$ cat src/rtl/wb_pkg.sv
// Shared types and constants for the writeback stage.
package wb_pkg;

  localparam int XLEN   = 32;
  localparam int REG_AW = 5;

  typedef enum logic [1:0] {
    RES_ALU = 2'b00,
    RES_MEM = 2'b01,
    RES_PC4 = 2'b10
  } resultSrc_e;

  // One buffered FPU result: destination float register and its value.
  typedef struct packed {
    logic [REG_AW-1:0] rd;
    logic [XLEN-1:0]   data;
  } bufEntry_t;

  localparam int ENTRY_W = $bits(bufEntry_t);

  // Pick the writeback value; the unused 2'b11 encoding falls back to the ALU result.
  function automatic logic [XLEN-1:0] selectResult(
    input logic [1:0]      resultSrc,
    input logic [XLEN-1:0] aluResult,
    input logic [XLEN-1:0] readData,
    input logic [XLEN-1:0] pcPlus4
  );
    logic [XLEN-1:0] res;
    case (resultSrc_e'(resultSrc))
      RES_ALU: res = aluResult;
      RES_MEM: res = readData;
      RES_PC4: res = pcPlus4;
      default: res = aluResult;
    endcase
    return res;
  endfunction

endpackage

$ cat src/rtl/writeback_arbiter_if.sv
// MEM/WB inputs, FPU result handshake and register-file write port.
interface writeback_arbiter_if;
  import wb_pkg::*;

  logic              wb_valid;
  logic              RegWrite;
  logic              RegWriteF;
  logic [1:0]        ResultSrc;
  logic [XLEN-1:0]   ALUResult;
  logic [XLEN-1:0]   ReadData;
  logic [XLEN-1:0]   PCPlus4;
  logic [REG_AW-1:0] Rd;
  logic              fpu_valid;
  logic [REG_AW-1:0] fpu_rd;
  logic [XLEN-1:0]   fpu_result;
  logic              fpu_ready;
  logic              stall;
  logic              WE;
  logic              WEF;
  logic [REG_AW-1:0] WA;
  logic [XLEN-1:0]   WB;

  // Producer side: pipeline, FPU and the register file observer.
  modport master (
    output wb_valid, RegWrite, RegWriteF, ResultSrc, ALUResult, ReadData, PCPlus4, Rd,
    output fpu_valid, fpu_rd, fpu_result,
    input  fpu_ready, stall, WE, WEF, WA, WB
  );

  // Arbiter side.
  modport slave (
    input  wb_valid, RegWrite, RegWriteF, ResultSrc, ALUResult, ReadData, PCPlus4, Rd,
    input  fpu_valid, fpu_rd, fpu_result,
    output fpu_ready, stall, WE, WEF, WA, WB
  );
endinterface

$ cat src/rtl/wb_fifo.sv
// Synchronous FIFO holding late FPU results until a writeback slot opens.
module wb_fifo #(
  parameter int DEPTH = 2,
  parameter int WIDTH = 37
) (
  input  logic                   clk,
  input  logic                   reset,
  input  logic                   push,
  input  logic                   pop,
  input  logic [WIDTH-1:0]       wdata,
  output logic [WIDTH-1:0]       rdata,
  output logic                   full,
  output logic                   empty,
  output logic [$clog2(DEPTH):0] count
);
  localparam int AW = $clog2(DEPTH);
  localparam int CW = AW + 1;
  localparam logic [CW-1:0] DEPTH_C = CW'(DEPTH);

  logic [WIDTH-1:0] mem_r [DEPTH];
  logic [AW-1:0]    wrPtr_r;
  logic [AW-1:0]    rdPtr_r;
  logic [CW-1:0]    count_r;
  logic             doPush_s;
  logic             doPop_s;

  // Overflow and underflow requests are ignored rather than corrupting state.
  assign doPush_s = push && !full;
  assign doPop_s  = pop && !empty;
  assign full     = (count_r == DEPTH_C);
  assign empty    = (count_r == {CW{1'b0}});
  assign count    = count_r;
  assign rdata    = mem_r[rdPtr_r];

  // Storage and pointers; DEPTH is a power of two so pointers wrap naturally.
  always_ff @(posedge clk or posedge reset) begin
    if (reset) begin
      for (int i = 0; i < DEPTH; i++) begin
        mem_r[i] <= {WIDTH{1'b0}};
      end
      wrPtr_r <= {AW{1'b0}};
      rdPtr_r <= {AW{1'b0}};
    end else begin
      if (doPush_s) begin
        mem_r[wrPtr_r] <= wdata;
        wrPtr_r        <= wrPtr_r + AW'(1);
      end
      if (doPop_s) begin
        rdPtr_r <= rdPtr_r + AW'(1);
      end
    end
  end

  // Occupancy count; a simultaneous push and pop leaves it unchanged.
  always_ff @(posedge clk or posedge reset) begin
    if (reset) begin
      count_r <= {CW{1'b0}};
    end else begin
      case ({doPush_s, doPop_s})
        2'b10:   count_r <= count_r + CW'(1);
        2'b01:   count_r <= count_r - CW'(1);
        default: count_r <= count_r;
      endcase
    end
  end

endmodule

$ cat src/rtl/writeback_arbiter.sv
// Writeback arbiter: pipeline results win the register-file port, buffered
// FPU results drain on idle slots, and a starved buffer forces a one-cycle stall.
module writeback_arbiter
  import wb_pkg::*;
#(
  parameter int DEPTH        = 2,
  parameter int STARVE_LIMIT = 8
) (
  input logic               clk,
  input logic               reset,
  writeback_arbiter_if.slave bus
);
  localparam int CW = $clog2(DEPTH) + 1;
  localparam int SW = $clog2(STARVE_LIMIT + 1);
  localparam logic [CW-1:0] DEPTH_C    = CW'(DEPTH);
  localparam logic [SW-1:0] STARVE_MAX = SW'(STARVE_LIMIT);

  logic               pipeSlot_s;
  logic               pop_s;
  logic               push_s;
  logic               fifoFull_s;
  logic               fifoEmpty_s;
  logic [CW-1:0]      fifoCount_s;
  logic [CW-1:0]      countNext_s;
  logic [SW-1:0]      starveNext_s;
  logic [ENTRY_W-1:0] headBits_s;
  bufEntry_t          head_s;
  bufEntry_t          pushEntry_s;

  logic [SW-1:0]      starveCnt_r;
  logic               stall_r;
  logic               fpuReady_r;
  logic               we_r;
  logic               wef_r;
  logic [REG_AW-1:0]  wa_r;
  logic [XLEN-1:0]    wb_r;

  assign pushEntry_s = '{rd: bus.fpu_rd, data: bus.fpu_result};
  assign head_s      = bufEntry_t'(headBits_s);

  wb_fifo #(
    .DEPTH (DEPTH),
    .WIDTH (ENTRY_W)
  ) u_fifo (
    .clk   (clk),
    .reset (reset),
    .push  (push_s),
    .pop   (pop_s),
    .wdata (pushEntry_s),
    .rdata (headBits_s),
    .full  (fifoFull_s),
    .empty (fifoEmpty_s),
    .count (fifoCount_s)
  );

  // Slot arbitration plus next values of the occupancy and starvation bookkeeping.
  always_comb begin
    pipeSlot_s   = 1'b0;
    pop_s        = 1'b0;
    push_s       = 1'b0;
    countNext_s  = fifoCount_s;
    starveNext_s = {SW{1'b0}};

    // A registered stall makes the held instruction yield its slot to the buffer.
    pipeSlot_s  = bus.wb_valid && !stall_r && (bus.RegWrite || bus.RegWriteF);
    pop_s       = !pipeSlot_s && !fifoEmpty_s;
    push_s      = bus.fpu_valid && fpuReady_r && !fifoFull_s;
    countNext_s = fifoCount_s + CW'(push_s) - CW'(pop_s);

    if (fifoEmpty_s || pop_s) begin
      starveNext_s = {SW{1'b0}};
    end else if (starveCnt_r == STARVE_MAX) begin
      starveNext_s = STARVE_MAX;
    end else begin
      starveNext_s = starveCnt_r + SW'(1);
    end
  end

  // Starvation counter, forced stall and FPU back-pressure, all from end-of-cycle state.
  always_ff @(posedge clk or posedge reset) begin
    if (reset) begin
      starveCnt_r <= {SW{1'b0}};
      stall_r     <= 1'b0;
      fpuReady_r  <= 1'b1;
    end else begin
      starveCnt_r <= starveNext_s;
      stall_r     <= (starveNext_s == STARVE_MAX);
      fpuReady_r  <= (countNext_s < DEPTH_C);
    end
  end

  // Register-file write port; address and data hold on idle cycles.
  always_ff @(posedge clk or posedge reset) begin
    if (reset) begin
      we_r  <= 1'b0;
      wef_r <= 1'b0;
      wa_r  <= {REG_AW{1'b0}};
      wb_r  <= {XLEN{1'b0}};
    end else if (pipeSlot_s) begin
      // x0 is hardwired to zero, f0 is a real register.
      we_r  <= bus.RegWrite && (bus.Rd != {REG_AW{1'b0}});
      wef_r <= bus.RegWriteF;
      wa_r  <= bus.Rd;
      wb_r  <= selectResult(bus.ResultSrc, bus.ALUResult, bus.ReadData, bus.PCPlus4);
    end else if (pop_s) begin
      we_r  <= 1'b0;
      wef_r <= 1'b1;
      wa_r  <= head_s.rd;
      wb_r  <= head_s.data;
    end else begin
      we_r  <= 1'b0;
      wef_r <= 1'b0;
    end
  end

  assign bus.WE        = we_r;
  assign bus.WEF       = wef_r;
  assign bus.WA        = wa_r;
  assign bus.WB        = wb_r;
  assign bus.stall     = stall_r;
  assign bus.fpu_ready = fpuReady_r;

endmodule
$ cat src/flat_wrapper.sv
// flat-port wrapper written by rule: the top's interface ports become plain ports
module writeback_arbiter_flat import wb_pkg::*;
#(
  parameter int DEPTH        = 2,
  parameter int STARVE_LIMIT = 8
)
  (clk, reset, bus_wb_valid, bus_RegWrite, bus_RegWriteF, bus_ResultSrc, bus_ALUResult, bus_ReadData, bus_PCPlus4, bus_Rd, bus_fpu_valid, bus_fpu_rd, bus_fpu_result, bus_fpu_ready, bus_stall, bus_WE, bus_WEF, bus_WA, bus_WB);
  writeback_arbiter_if bus_i ();
  input logic clk;
  input logic reset;
  input wire logic [$bits(bus_i.wb_valid)-1:0] bus_wb_valid;
  input wire logic [$bits(bus_i.RegWrite)-1:0] bus_RegWrite;
  input wire logic [$bits(bus_i.RegWriteF)-1:0] bus_RegWriteF;
  input wire logic [$bits(bus_i.ResultSrc)-1:0] bus_ResultSrc;
  input wire logic [$bits(bus_i.ALUResult)-1:0] bus_ALUResult;
  input wire logic [$bits(bus_i.ReadData)-1:0] bus_ReadData;
  input wire logic [$bits(bus_i.PCPlus4)-1:0] bus_PCPlus4;
  input wire logic [$bits(bus_i.Rd)-1:0] bus_Rd;
  input wire logic [$bits(bus_i.fpu_valid)-1:0] bus_fpu_valid;
  input wire logic [$bits(bus_i.fpu_rd)-1:0] bus_fpu_rd;
  input wire logic [$bits(bus_i.fpu_result)-1:0] bus_fpu_result;
  output wire logic [$bits(bus_i.fpu_ready)-1:0] bus_fpu_ready;
  output wire logic [$bits(bus_i.stall)-1:0] bus_stall;
  output wire logic [$bits(bus_i.WE)-1:0] bus_WE;
  output wire logic [$bits(bus_i.WEF)-1:0] bus_WEF;
  output wire logic [$bits(bus_i.WA)-1:0] bus_WA;
  output wire logic [$bits(bus_i.WB)-1:0] bus_WB;
  assign bus_i.wb_valid = bus_wb_valid;
  assign bus_i.RegWrite = bus_RegWrite;
  assign bus_i.RegWriteF = bus_RegWriteF;
  assign bus_i.ResultSrc = bus_ResultSrc;
  assign bus_i.ALUResult = bus_ALUResult;
  assign bus_i.ReadData = bus_ReadData;
  assign bus_i.PCPlus4 = bus_PCPlus4;
  assign bus_i.Rd = bus_Rd;
  assign bus_i.fpu_valid = bus_fpu_valid;
  assign bus_i.fpu_rd = bus_fpu_rd;
  assign bus_i.fpu_result = bus_fpu_result;
  assign bus_fpu_ready = bus_i.fpu_ready;
  assign bus_stall = bus_i.stall;
  assign bus_WE = bus_i.WE;
  assign bus_WEF = bus_i.WEF;
  assign bus_WA = bus_i.WA;
  assign bus_WB = bus_i.WB;
  writeback_arbiter #(.DEPTH(DEPTH), .STARVE_LIMIT(STARVE_LIMIT)) u_core (.clk(clk), .reset(reset), .bus(bus_i));
endmodule
$ cat config.mk
export PLATFORM = ihp-sg13g2
export DESIGN_NAME = writeback_arbiter_flat
export DESIGN_NICKNAME = d
export VERILOG_FILES = /design/src/rtl/wb_pkg.sv /design/src/rtl/writeback_arbiter_if.sv /design/src/rtl/wb_fifo.sv /design/src/rtl/writeback_arbiter.sv /design/src/flat_wrapper.sv
export SDC_FILE = /design/constraint.sdc
export NUM_CORES = 1
export LEC_CHECK = 0
export ABC_AREA = 1
export BUFFER_PORTS_ARGS = -buffer_cell sg13g2_buf_2
export CAP_MARGIN = 20
export CORE_MARGIN = 18
export CORE_UTILIZATION = 45
export CTS_BUF_LIST = sg13g2_buf_8 sg13g2_buf_16
export DETAILED_ROUTE_END_ITERATION = 6
export GPL_ROUTABILITY_DRIVEN = 0
export HOLD_SLACK_MARGIN = 0.03
export PLACE_DENSITY = 0.74
export SYNTH_ARGS = -nofsm -noshare
export SYNTH_HDL_FRONTEND = slang
export SYNTH_SLANG_ARGS = --single-unit
$ cat constraint.sdc
create_clock -name clk -period 7 [get_ports clk]
set_clock_uncertainty 0.05 [all_clocks]
set_input_delay 0.35 -clock clk [delete_from_list [all_inputs] [get_ports clk]]
set_output_delay 0.35 -clock clk [all_outputs]
set_load 0.02 [all_outputs]
==> results.md, run 1 <==
* Status: finished, violations left
* Failing checks: fanout limit
* Flop2flop setup slack at about 5.5 ns
* Fin crit period at 1.45 ns
* Dpl ws at 5.22 ns
* # Taps at 0
* Drt drc at 0
* Routed WL per cell at 24.9 um
* Crit end category: flip-flop
* DP Area at about 13000 um2
* Max-slew violations at 0
* Post-synthesis mux area share at 2.11%
* P per Cell Area at 218 nW/um2
* Final setup TNS at 0 ns
* Hold Path Stages at 3
* Die H at slightly below 200 um
* CTS tree: built
* Synth cell types at 27
* Clock root cell: buf_8
* DRT Pass-1 Iters at 4
* Reg clk slew, reported paths at 0.02 ns
* Final Hold Fails at 0
* Number of global-route vias before repair at ~5600
* Antenna-violating nets left at 0
* Maximum buffer depth of the clock tree at 3
* DPL Wire Length at approximately 20000 um
* Setup Buffers After CTS at 0
* CP max FO at 8
* Largest net degree at the start of global routing at 17
* Max-fanout violation count at 1
* Period utilisation layout at 20.8%
* Setup crit end: u_core.bus.WB[21]$_DFFE_PP0P_
* Gate Count Post-Synth at 709
* CTS resizes at 0
* Drt total wl at 24400 um
* Die width at 194 um
* Overall power at 3120 uW
* Register bit count reported by yosys at 123
* TritonCTS Buffers at 49
* Warnings, synthesis at 1
* CP startpoint kind: flip-flop
* Compound-cell area share of the yosys netlist at 15.6%
* P&R area growth vs syn at 27.6%
* Die ar. at approximately 38000 um2
* Register area share after synthesis at 53.8%
* Core ar. at 24400 um2
* I/O pin total at roughly 190
* Starting DRC count in detailed routing at 210
* Cts hold-fix bufs at 0
* Crit Reg-Reg Startpoint: u_core.u_fifo.count[1]$_DFFE_PP0P_
* Worst reg-to-reg path cell count at 8
* Worst EP arrival at 1.65 ns
* Fin nets at ~1100
* Synthesized net count at 855
* Worst setup path start: u_core.u_fifo.count[1]$_DFFE_PP0P_
* Vias post-DR at around 5400
* Cell Area, Synth at approximately 11000 um2
* Layout fillers at 1339
* # port buffers at 186
* Fmax at 688 MHz
* Post-synthesis simple-gate area fraction at 17.7%
* Initial Utilization at 45.9%
* Final worst slack at 5.55 ns
* Multi-input logic area at about 4000 um2
* Clock Latency Late Sink at 0.37 ns
* Initial antenna violation count at 0
* Slew margin rel. at 88.2%
* Via/cell ratio at 5.49
* CTS H-tree depth at 5
* Maxcap violations at 0
* Terminus of the critical flop-to-flop path: u_core.bus.WB[21]$_DFFE_PP0P_
* Rows at 41
* RSZ-0062 raised after global routing: no
* Fin area at ~14000 um2
* HP Class: input pin to flip-flop
* CP Data Required Time at 7.20 ns
* Xor/xnor share of the synthesized area at 0.648%
* Fraction of layout cells with a size suffix above 1 at 25.2%
* First-pass GRT wire length at around 37000 um
* Peak VDD IR at between 6 and 7 mV
* LEAKAGE at between 0.7 and 0.8 uW
* Clock sink count at ~120
* Largest family of logic cells by synthesized area: simple AND/OR/NAND/NOR gates
* Synthesized area per cell at between 15 and 20 um2
* Diode count at 0
* Crit path kind: flip-flop to flip-flop
* Final Setup Violations at 0
* Fin util at roughly three fifths
* Worst Tran Pin Value at approximately 0.30 ns
* GRT Util Overall at 8.62%
* Reg area at 6030 um2
* Global route total overflow at 0
==> per-stage QoR <==
stage               hold slack (ns)  instances
CTS                           0.112        980
finish                        0.127        980
global route                 0.0938        980
floorplan                     0.215        709
detailed placement            0.230        926
global placement              0.227        926
==> critical path, stage by stage, from the launching register on <==
cell and delay, ns:
dfrbpq_1 0.20, inv_1 0.06, nand2_2 0.05, nor2b_1 0.17, buf_1 0.22, buf_1 0.22
buf_1 0.20, a22oi_1 0.12, nand2_1 0.05
==> cells by family (layout without fill, tap and decap cells) <==
group           after synthesis  after routing
simple gates                261            261
buf+inv                     128            399
compound gates              179            179
xor+xnor                      5              5
mux                          13             13
flops                       123            123
==> per-layer routing <==
layer	vias up	GRT usage (%)	wire length, um
Metal1	2947	-	-
Metal2	2357	22.6	13800
Metal3	73	12.8	10100
Metal4	0	0.119	439
Metal5	-	0	0
==> Yosys cell counts, drive strengths merged <==
cell / count / area share, %
a21o: 2 / 0.23
a21oi: 7 / 0.57
a22oi: 64 / 6.2
and2: 1 / 0.081
buf: 48 / 6.3
dfrbpq: 123 / 54
inv: 80 / 4.0
mux2: 13 / 2.1
nand2: 225 / 15
nand2b: 8 / 0.75
nand3: 6 / 0.49
nor2: 9 / 0.65
nor2b: 8 / 0.65
nor3: 3 / 0.31
o21ai: 106 / 8.6
or2: 1 / 0.081
xnor2: 4 / 0.52
xor2: 1 / 0.13
==> sequential cells by signal (all words and copies together) (netlist names) <==
name,count
u_core.starveCnt_r,4
u_core.u_fifo.rdPtr_r,1
u_core.u_fifo.count,2
u_core.bus.WE,1
u_core.u_fifo.wrPtr_r,1
u_core.bus.WEF,1
u_core.bus.WA,5
u_core.bus.fpu_ready,1
u_core.bus.WB,32
u_core.u_fifo.mem_r,74
u_core.bus.stall,1
==> cell usage in the layout (no fill, tap or decap), drive strengths merged, types with 6 or more instances in the layout <==
| cell | count |
|---|---|
| nor2 | 9 |
| nor2b | 8 |
| nand3 | 6 |
| o21ai | 106 |
| nand2 | 225 |
| a21oi | 7 |
| buf | 314 |
| inv | 85 |
| a22oi | 64 |
| dfrbpq | 123 |
| mux2 | 13 |
| nand2b | 8 |
==> report_power, final <==
| group | switching [uW] | total [uW] | internal, uW |
|---|---|---|---|
| logic | 396 | 681 | 285 |
| registers | 106 | 1490 | 1380 |
| clock network | 265 | 943 | 678 |
==> worst min path at each step <==
stage	startpoint	to	slack, ns
after global routing	bus_fpu_result[20]	u_core.u_fifo.mem_r[57]$_DFFE_PP0P_	0.09
after CTS	bus_fpu_result[28]	u_core.u_fifo.mem_r[28]$_DFFE_PP0P_	0.11
after floorplan	u_core.u_fifo.mem_r[69]$_DFFE_PP0P_	u_core.u_fifo.mem_r[69]$_DFFE_PP0P_	0.22
after detailed placement	u_core.u_fifo.mem_r[70]$_DFFE_PP0P_	u_core.u_fifo.mem_r[70]$_DFFE_PP0P_	0.23
final	bus_RegWrite	u_core.bus.WE$_DFF_PP0_	0.13
after global placement	u_core.u_fifo.mem_r[70]$_DFFE_PP0P_	u_core.u_fifo.mem_r[70]$_DFFE_PP0P_	0.23
==> cell type report <==
| type | count | area share [%] |
|---|---|---|
| clock buffers | 49 | 10.5 |
| multi-input cells | 458 | 28.2 |
| clock inverters | 5 | 0.190 |
| flip-flops and latches | 123 | 42.1 |
| inverters | 80 | 3.10 |
| repair buffers | 265 | 15.8 |
Note: power is estimated with default switching activity, not from simulation.
==> run 2: changes to the inputs <==
ABC_AREA = 0   (was 1)
PLACE_DENSITY = 0.76   (was 0.74)
clock period = 1.3 ns   (was 7 ns; I/O delays follow)
==> run 2 against run 1 <==
Compared with the run above: the run still ends with fanout limit unresolved; sequential cell count unchanged; first-iteration DRC count increased by 53%; sequential power increased to 5.6 times the previous value; worst setup slack got worse by 5.5 ns; synthesized area increased by 8.4%; hold slack got worse by 0.078 ns; power increased to 6.1 times the previous value; routed wire length increased by 22%; synthesized cell count decreased by 10%; register-to-register slack got worse by 5.4 ns; largest cell class unchanged; largest power group unchanged; highest routed layer unchanged.
==> results.md, run 2 <==
* Most common cell type on the critical path: buf_2
* Hold endpoint: u_core.bus.WB[10]$_DFFE_PP0P_
* Worst reg-to-reg path cell count at 6 (-2)
* Die ar. at 40100 um2 (+6.8%)
* Maximum buffer depth of the clock tree at 3 (unchanged)
* DPL Wire Length at 20400 um (+4.3%)
* Terminus of the critical flop-to-flop path: u_core.u_fifo.mem_r[17]$_DFFE_PP0P_
* Drt drc at 0 (unchanged)
* Fraction of layout cells with a size suffix above 1 at 26.2% (+1.0 points)
* Register area share after synthesis at 49.6% (-4.2 points)
* Reg clk slew, reported paths at 0.02 ns (about the same)
* CP top delay family: buffers and inverters
* Register bit count reported by yosys at 123 (unchanged)
* HP Class: input pin to flip-flop
* Yosys top cell by area: dfrbpq_1
* Synth cell types at 27 (unchanged)
* Die H at 200 um (+3.4%)
* Starting DRC count in detailed routing at 321 (+53%)
* Rows at 43 (+4.9%)
* Buf+Inv Stages, Crit Path at 5 (+1)
* GRT Util Overall at 9.73% (+1.1 points)
* Vias post-DR at 6034 (+12%)
* Cell Area, Synth at 12100 um2 (+8.4%)
* Routed WL per cell at 28.1 um (+13%)
* Max-slew violations at 0 (unchanged)
* P&R area growth vs syn at 45.5%
* CP startpoint kind: input pin
* Post-synth top area share at 49.6% (-4.2 points)
* Number of global-route vias before repair at 6238 (+11%)
* Worst Tran Pin Value at 0.256 ns (-0.0405 ns)
* Synthesized net count at 781 (-8.7%)
* Initial Utilization at 45.7% (-0.27 points)
* Warnings, synthesis at 1 (unchanged)
* CTS H-tree depth at 5 (unchanged)
* Most frequent cells in the layout: buf_2, mux2_1, dlygate4sd3_1
* Clock Latency Late Sink at 0.36 ns (about the same)
* Hold Crit Start: bus_PCPlus4[10]
* Overall power at 18900 uW (+510%)
* Clock sink count at 123 (unchanged)
* Drt total wl at 29800 um (+22%)
* First-pass GRT wire length at 44400 um (+20%)
* Diode count at 0 (unchanged)
* Crit path kind: input pin to flip-flop
* P per Cell Area at 1070 nW/um2 (+390%)
* Initial antenna violation count at 0 (unchanged)
* Via/cell ratio at 5.69 (+3.7%)
* Hold Path Stages at 4 (+1)
* Final Setup Violations at 0 (unchanged)
* # Taps at 0 (unchanged)
* Crit Reg-Reg Startpoint: u_core.u_fifo.count[1]$_DFFE_PP0P_
* Maxcap violations at 0 (unchanged)
* Fin nets at 1203 (+7.1%)
* Slew margin rel. at 89.8% (+1.6 points)
* Ranking of synthesized cells by area: dfrbpq_1, mux2_1, o21ai_1, a21oi_1, nor2b_1
* CP cell instances: dlygate4sd3_1 > buf_2 > buf_2 > buf_2 > nor2_1 > a21oi_1 > dlygate4sd3_1 > mux2_1
* Peak VDD IR at 24.3 mV (+290%)
* Critical-path top delay cell: dlygate4sd3_1
* TritonCTS Buffers at 49 (unchanged)
* RSZ-0062 raised after global routing: no
* Count leader, synth: mux2_1
* Most used DFF post-synth: dfrbpq_1
* Max-fanout violation count at 1 (unchanged)
* Clock root cell: buf_8
* Flop2flop setup slack at 0.12 ns (-5.43 ns)
* # port buffers at 186 (unchanged)
* Crit end category: flip-flop
* Final setup TNS at 0 ns (unchanged)
* Core ar. at 26600 um2 (+9.0%)
* Period utilisation layout at 96.3%
* DRT Pass-1 Iters at 4 (unchanged)
* CP Data Required Time at 1.49 ns (-5.71 ns)
* Fin crit period at 1.25 ns
* CP max FO at 8 (unchanged)
* Synthesized area per cell at 19.1 um2 (+21%)
* Die width at 200 um (+3.4%)
* Gate Count Post-Synth at 635 (-10%)
* Top reg by flops: u_core.u_fifo.mem_r
* Global route total overflow at 0 (unchanged)
* LEAKAGE at 0.743 uW (+1.8%)
* I/O pin total at 187 (unchanged)
* Commonest non-fill, non-tap cell in the layout: buf_2
* CTS tree: built
* Largest register FFs at 74 (unchanged)
* Worst path max stage delay at 0.39 ns (+0.17 ns)
* Failing checks: fanout limit
* Antenna-violating nets left at 0 (unchanged)
* Status: finished, violations left
* Top cells by count, synth: mux2_1, dfrbpq_1, o21ai_1
* Fmax at 799 MHz
* Worst EP arrival at 1.44 ns (-0.21 ns)
* Largest net degree at the start of global routing at 17 (unchanged)
* Final Hold Fails at 0 (unchanged)
## run 2: changes by cell type in the layout (fill, tap and decap cells not counted), sizes merged, moves of 27 or more
| cell | change |
|---|---|
| nor2 | +29 |
| inv | -76 |
| nand2b | +27 |
| nand2 | -185 |
| dlygate4sd3 | +125 |
| buf | +30 |
| nor2b | +32 |
| mux2 | +131 |
| o21ai | -33 |
| a22oi | -64 |
| a21oi | +65 |
## run 2: worst max path at each step
stage / start / end / slack (ns) / depth (start not counted)
final: bus_ResultSrc[1] / u_core.bus.WB[0]$_DFFE_PP0P_ / 0.05 / 8
after global routing: bus_ResultSrc[1] / u_core.bus.WB[14]$_DFFE_PP0P_ / 0.02 / 8
after CTS: bus_ResultSrc[0] / u_core.bus.WB[30]$_DFFE_PP0P_ / 0.01 / 9
after detailed placement: u_core.u_fifo.count[0]$_DFFE_PP0P_ / u_core.bus.WB[22]$_DFFE_PP0P_ / 0.10 / 6
after global placement: u_core.u_fifo.count[1]$_DFFE_PP0P_ / u_core.u_fifo.mem_r[13]$_DFFE_PP0P_ / 0.16 / 5
after floorplan: u_core.u_fifo.count[1]$_DFFE_PP0P_ / u_core.u_fifo.mem_r[0]$_DFFE_PP0P_ / 0.32 / 6
## run 2: layout make-up
type / instances / area (um2)
clock buffer: 49 / 1500
clock inverter: 5 / 27.2
fill: 1193 / 8940
inverter: 4 / 27.2
multi-input combinational: 459 / 5390
sequential: 123 / 6030
timing repair buffer: 420 / 4690
## run 2: power by group
group          total (uW)  switching [uW]  internal (uW)
clock network        5130            1480           3650
registers            8350             676           7680
logic                5460            2470           2980
## run 2: kinds of logic after synthesis
group	after synthesis	share of synthesized area, %
xor gates and xnor gates	5	0.598
muxes	144	21.5
buffers and inverters	53	6.01
and+or+nand+nor	164	11.3
DFF	123	49.6
AOI/OAI and AO/OA	146	10.9
## run 2: through the flow
step	area, um2	util [%]	hold slack, ns	cells	worst slack [ns]
after floorplan	12200	-	0.105	635	0.319
after global placement	14000	52.8	0.179	878	0.161
after detailed placement	14000	52.8	0.183	878	0.101
after CTS	17600	66.2	0.0316	1057	0.0135
after global routing	17700	66.4	0.0475	1060	0.0159
final	17700	66.4	0.0494	1060	0.0486
## run 2: layer usage
metal | GRT usage, % | part of all wire, % | wire length, um
Metal4 | 0.465 | 3.5 | 1050
Metal3 | 13.9 | 40 | 11800
Metal5 | 0 | 0 | 0
Metal2 | 25.8 | 57 | 16900
## run 2: what timing repair did
item,CTS,global route
setup buffers,0,3
endpoints found under the hold margin,117,1
hold buffers,125,1
setup endpoints to repair,0,12
resized for setup,0,6
## run 2: worst register-to-register path, stage delays in order (launching register included)
cell and delay (ns):
dfrbpq_1 0.21, nor2b_1 0.20, nor2_2 0.09, nand2_2 0.05
buf_4 0.11, buf_2 0.16, mux2_1 0.18
==> run 3: changes to the inputs <==
CORE_UTILIZATION = 35   (was 45)
PLACE_DENSITY = 0.62   (was 0.76)
SETUP_SLACK_MARGIN = 0.4   (was not set)
==> run 3 against run 2 <==
Compared with the run above: the run ends with hold timing, fanout limit unresolved; worst setup slack improved by 0.23 ns; hold slack got worse by 0.087 ns; cell count rose by 2.0%; fmax rose by 23%; largest cell class is now non-clock buffers; largest power group unchanged.
==> results.md, run 3 (synthesis results as in run 2) <==
* Clk pwr share at 23.9% (-3.2 points)
* Power share of the combinational group at 36.8% (+8.0 points)
* HP Class: input pin to flip-flop
* P&R area growth vs syn at 58.6%
* DPL Wire Length at 21700 um (+6.3%)
* Hold endpoint: u_core.u_fifo.wrPtr_r$_DFFE_PP0P_
* Fraction of layout cells with a size suffix above 1 at 35.4% (+9.2 points)
* Hold Crit Start: bus_fpu_valid
* Metal4 routed WL at 791 um (-25%)
* Drt drc at 0 (unchanged)
* TritonCTS Buffers at 49 (unchanged)
* Maxcap violations at 0 (unchanged)
* P per Cell Area at 1110 nW/um2 (+3.3%)
* I/O pin total at 187 (unchanged)
* Worst reg-to-reg path cell count at 5 (-1)
* Status: finished, violations left
* Dpl ws at 0.158 ns (+0.0569 ns)
* Critical-path top delay cell: dfrbpq_1
* WL Metal2 at 17500 um (+3.5%)
* Core ar. at 34400 um2 (+29%)
* Crit Reg-Reg Startpoint: u_core.bus.fpu_ready$_DFF_PP1_
* Initial Utilization at 35.3% (-10 points)
* Worst EP arrival at 1.22 ns (-0.22 ns)
* # port buffers at 186 (unchanged)
* CTS tree: built
* Antenna-violating nets left at 0 (unchanged)
* Failing checks: hold timing, fanout limit
* Via/cell ratio at 5.67 (-0.35%)
* Cell-internal power at 16200 uW (+13%)
* Clock sink count at 123 (unchanged)
* Period utilisation layout at 78.5% (-18 points)
* CP Data Required Time at 1.50 ns (about the same)
* CP top delay family: simple AND/OR/NAND/NOR gates
* Die H at 222 um (+11%)
* Commonest non-fill, non-tap cell in the layout: buf_2
* Switching pwr at 5120 uW (+11%)
* Most common cell type on the critical path: buf_8
* GRT Util Overall at 8.08% (-1.6 points)
* CP startpoint kind: flip-flop
* Peak VDD IR at 14.8 mV (-39%)
* Drt total wl at 30500 um (+2.5%)
* Maximum buffer depth of the clock tree at 3 (unchanged)
* Final setup TNS at 0 ns (unchanged)
* Final worst slack at 0.280 ns (+0.231 ns)
* Most frequent cells in the layout: buf_2, mux2_1, dfrbpq_1
* Worst path max stage delay at 0.17 ns (-0.22 ns)
* Fin nets at 1224 (+1.7%)
* Die width at 222 um (+11%)
* Vias post-DR at 6132 (+1.6%)
* Buf+Inv Stages, Crit Path at 2 (-3)
* Number of global-route vias before repair at 6378 (+2.2%)
* Final Hold Fails at 2 (+2)
* # Taps at 0 (unchanged)
* DRT Pass-1 Iters at 4 (unchanged)
* First-pass GRT wire length at 44800 um (+1.1%)
* Final Setup Violations at 0 (unchanged)
* Starting DRC count in detailed routing at 296 (-7.8%)
* CP max FO at 6 (-2)
* Max-slew violations at 0 (unchanged)
* Reg clk slew, reported paths at 0.02 ns (about the same)
* Slew margin rel. at 90.6% (+0.85 points)
* Flop2flop setup slack at 0.28 ns (+0.16 ns)
* Crit end category: flip-flop
* Hold Path Stages at 5 (+1)
* Clock Latency Late Sink at 0.37 ns (about the same)
* Fmax at 980 MHz (+23%)
* Global route total overflow at 0 (unchanged)
* Diode count at 0 (unchanged)
* RSZ-0062 raised after global routing: yes
* Initial antenna violation count at 0 (unchanged)
* Metal3 wire len at 12200 um (+3.5%)
* Die ar. at 49400 um2 (+23%)
* CP cell instances: nand2b_2 > nor3_2 > buf_8 > buf_8 > mux2_1
* Routed WL per cell at 28.2 um (+0.51%)
* Max-fanout violation count at 1 (unchanged)
* Worst Tran Pin Value at 0.235 ns (-0.0214 ns)
* Largest net degree at the start of global routing at 17 (unchanged)
* LEAKAGE at 1.17 uW (+57%)
* Hold WS at -0.0374 ns (-0.0867 ns)
* Top reg by flops: u_core.u_fifo.mem_r
* Sw frac at 24.0% (-0.41 points)
* Largest register FFs at 74 (unchanged)
* Crit path kind: flip-flop to flip-flop
* Rows at 49 (+14%)
* Clock root cell: buf_8
* Terminus of the critical flop-to-flop path: u_core.u_fifo.mem_r[66]$_DFFE_PP0P_
* Reg power frac at 39.2% (-4.9 points)
* CTS H-tree depth at 5 (unchanged)
* Fin crit period at 1.02 ns (-0.231 ns)
[run 3: power by group through the flow]
| stage | Combinational (uW) | Sequential (uW) | Clock, uW |
|---|---|---|---|
| after floorplan | 3640 | 8470 | 0 |
| after global placement | 5160 | 8310 | 0 |
| after detailed placement | 5220 | 8320 | 0 |
| after CTS | 6870 | 8330 | 5150 |
| after global routing | 8380 | 8530 | 5340 |
| final | 7860 | 8370 | 5110 |
[run 3: per-stage QoR]
step	total power, uW	cells	instance area (um2)	util (%)	hold slack [ns]
global placement	13500	881	14100	41.1	0.185
CTS	20400	1071	18600	54.1	-0.169
global route	22300	1081	19300	56.0	-0.0507
floorplan	12100	635	12200	-	0.105
detailed placement	13500	881	14100	41.1	0.187
finish	21300	1081	19300	56.0	-0.0374
[run 3: layout make-up]
class | instances | area [um2]
inverters | 4 | 29.0
clock inverters | 5 | 27.2
multi-input cells | 459 | 5630
repair buffers | 441 | 6050
clock buffers | 49 | 1500
fillers | 1723 | 15100
flip-flops and latches | 123 | 6030
[run 3: worst max path at each step]
stage | startpoint | to | slack (ns) | cells after the start
floorplan | u_core.bus.fpu_ready$_DFF_PP1_ | u_core.u_fifo.mem_r[0]$_DFFE_PP0P_ | 0.38 | 6
CTS | u_core.bus.fpu_ready$_DFF_PP1_ | u_core.u_fifo.mem_r[55]$_DFFE_PP0P_ | 0.26 | 5
global route | u_core.bus.fpu_ready$_DFF_PP1_ | u_core.u_fifo.mem_r[46]$_DFFE_PP0P_ | 0.23 | 5
global placement | u_core.bus.fpu_ready$_DFF_PP1_ | u_core.u_fifo.mem_r[45]$_DFFE_PP0P_ | 0.17 | 5
detailed placement | u_core.bus.fpu_ready$_DFF_PP1_ | u_core.u_fifo.mem_r[43]$_DFFE_PP0P_ | 0.16 | 5
finish | u_core.bus.fpu_ready$_DFF_PP1_ | u_core.u_fifo.mem_r[66]$_DFFE_PP0P_ | 0.28 | 5
[run 3: worst min-delay path: cells and delay by family]
| kind | cells | cell delay [ns] |
|---|---|---|
| xor gates and xnor gates | 1 | 0.05 |
| and+or+nand+nor | 2 | 0.11 |
| buffers and inverters | 2 | 0.13 |
[run 3: routing by layer]
layer | vias to the layer above | GRT usage, % | part of all wire [%]
Metal5 | - | 0 | 0
Metal4 | 0 | 0.295 | 2.6
Metal3 | 107 | 12.1 | 40
Metal2 | 2829 | 20.8 | 57
Metal1 | 3196 | - | -
[run 3: repair_timing]
item                       CTS  global route
gates resized for setup    131            70
hold endpoints to repair   113             8
hold buffers               114             3
pin swaps                    5             8
setup endpoints to repair  119           122
setup buffers               22             7
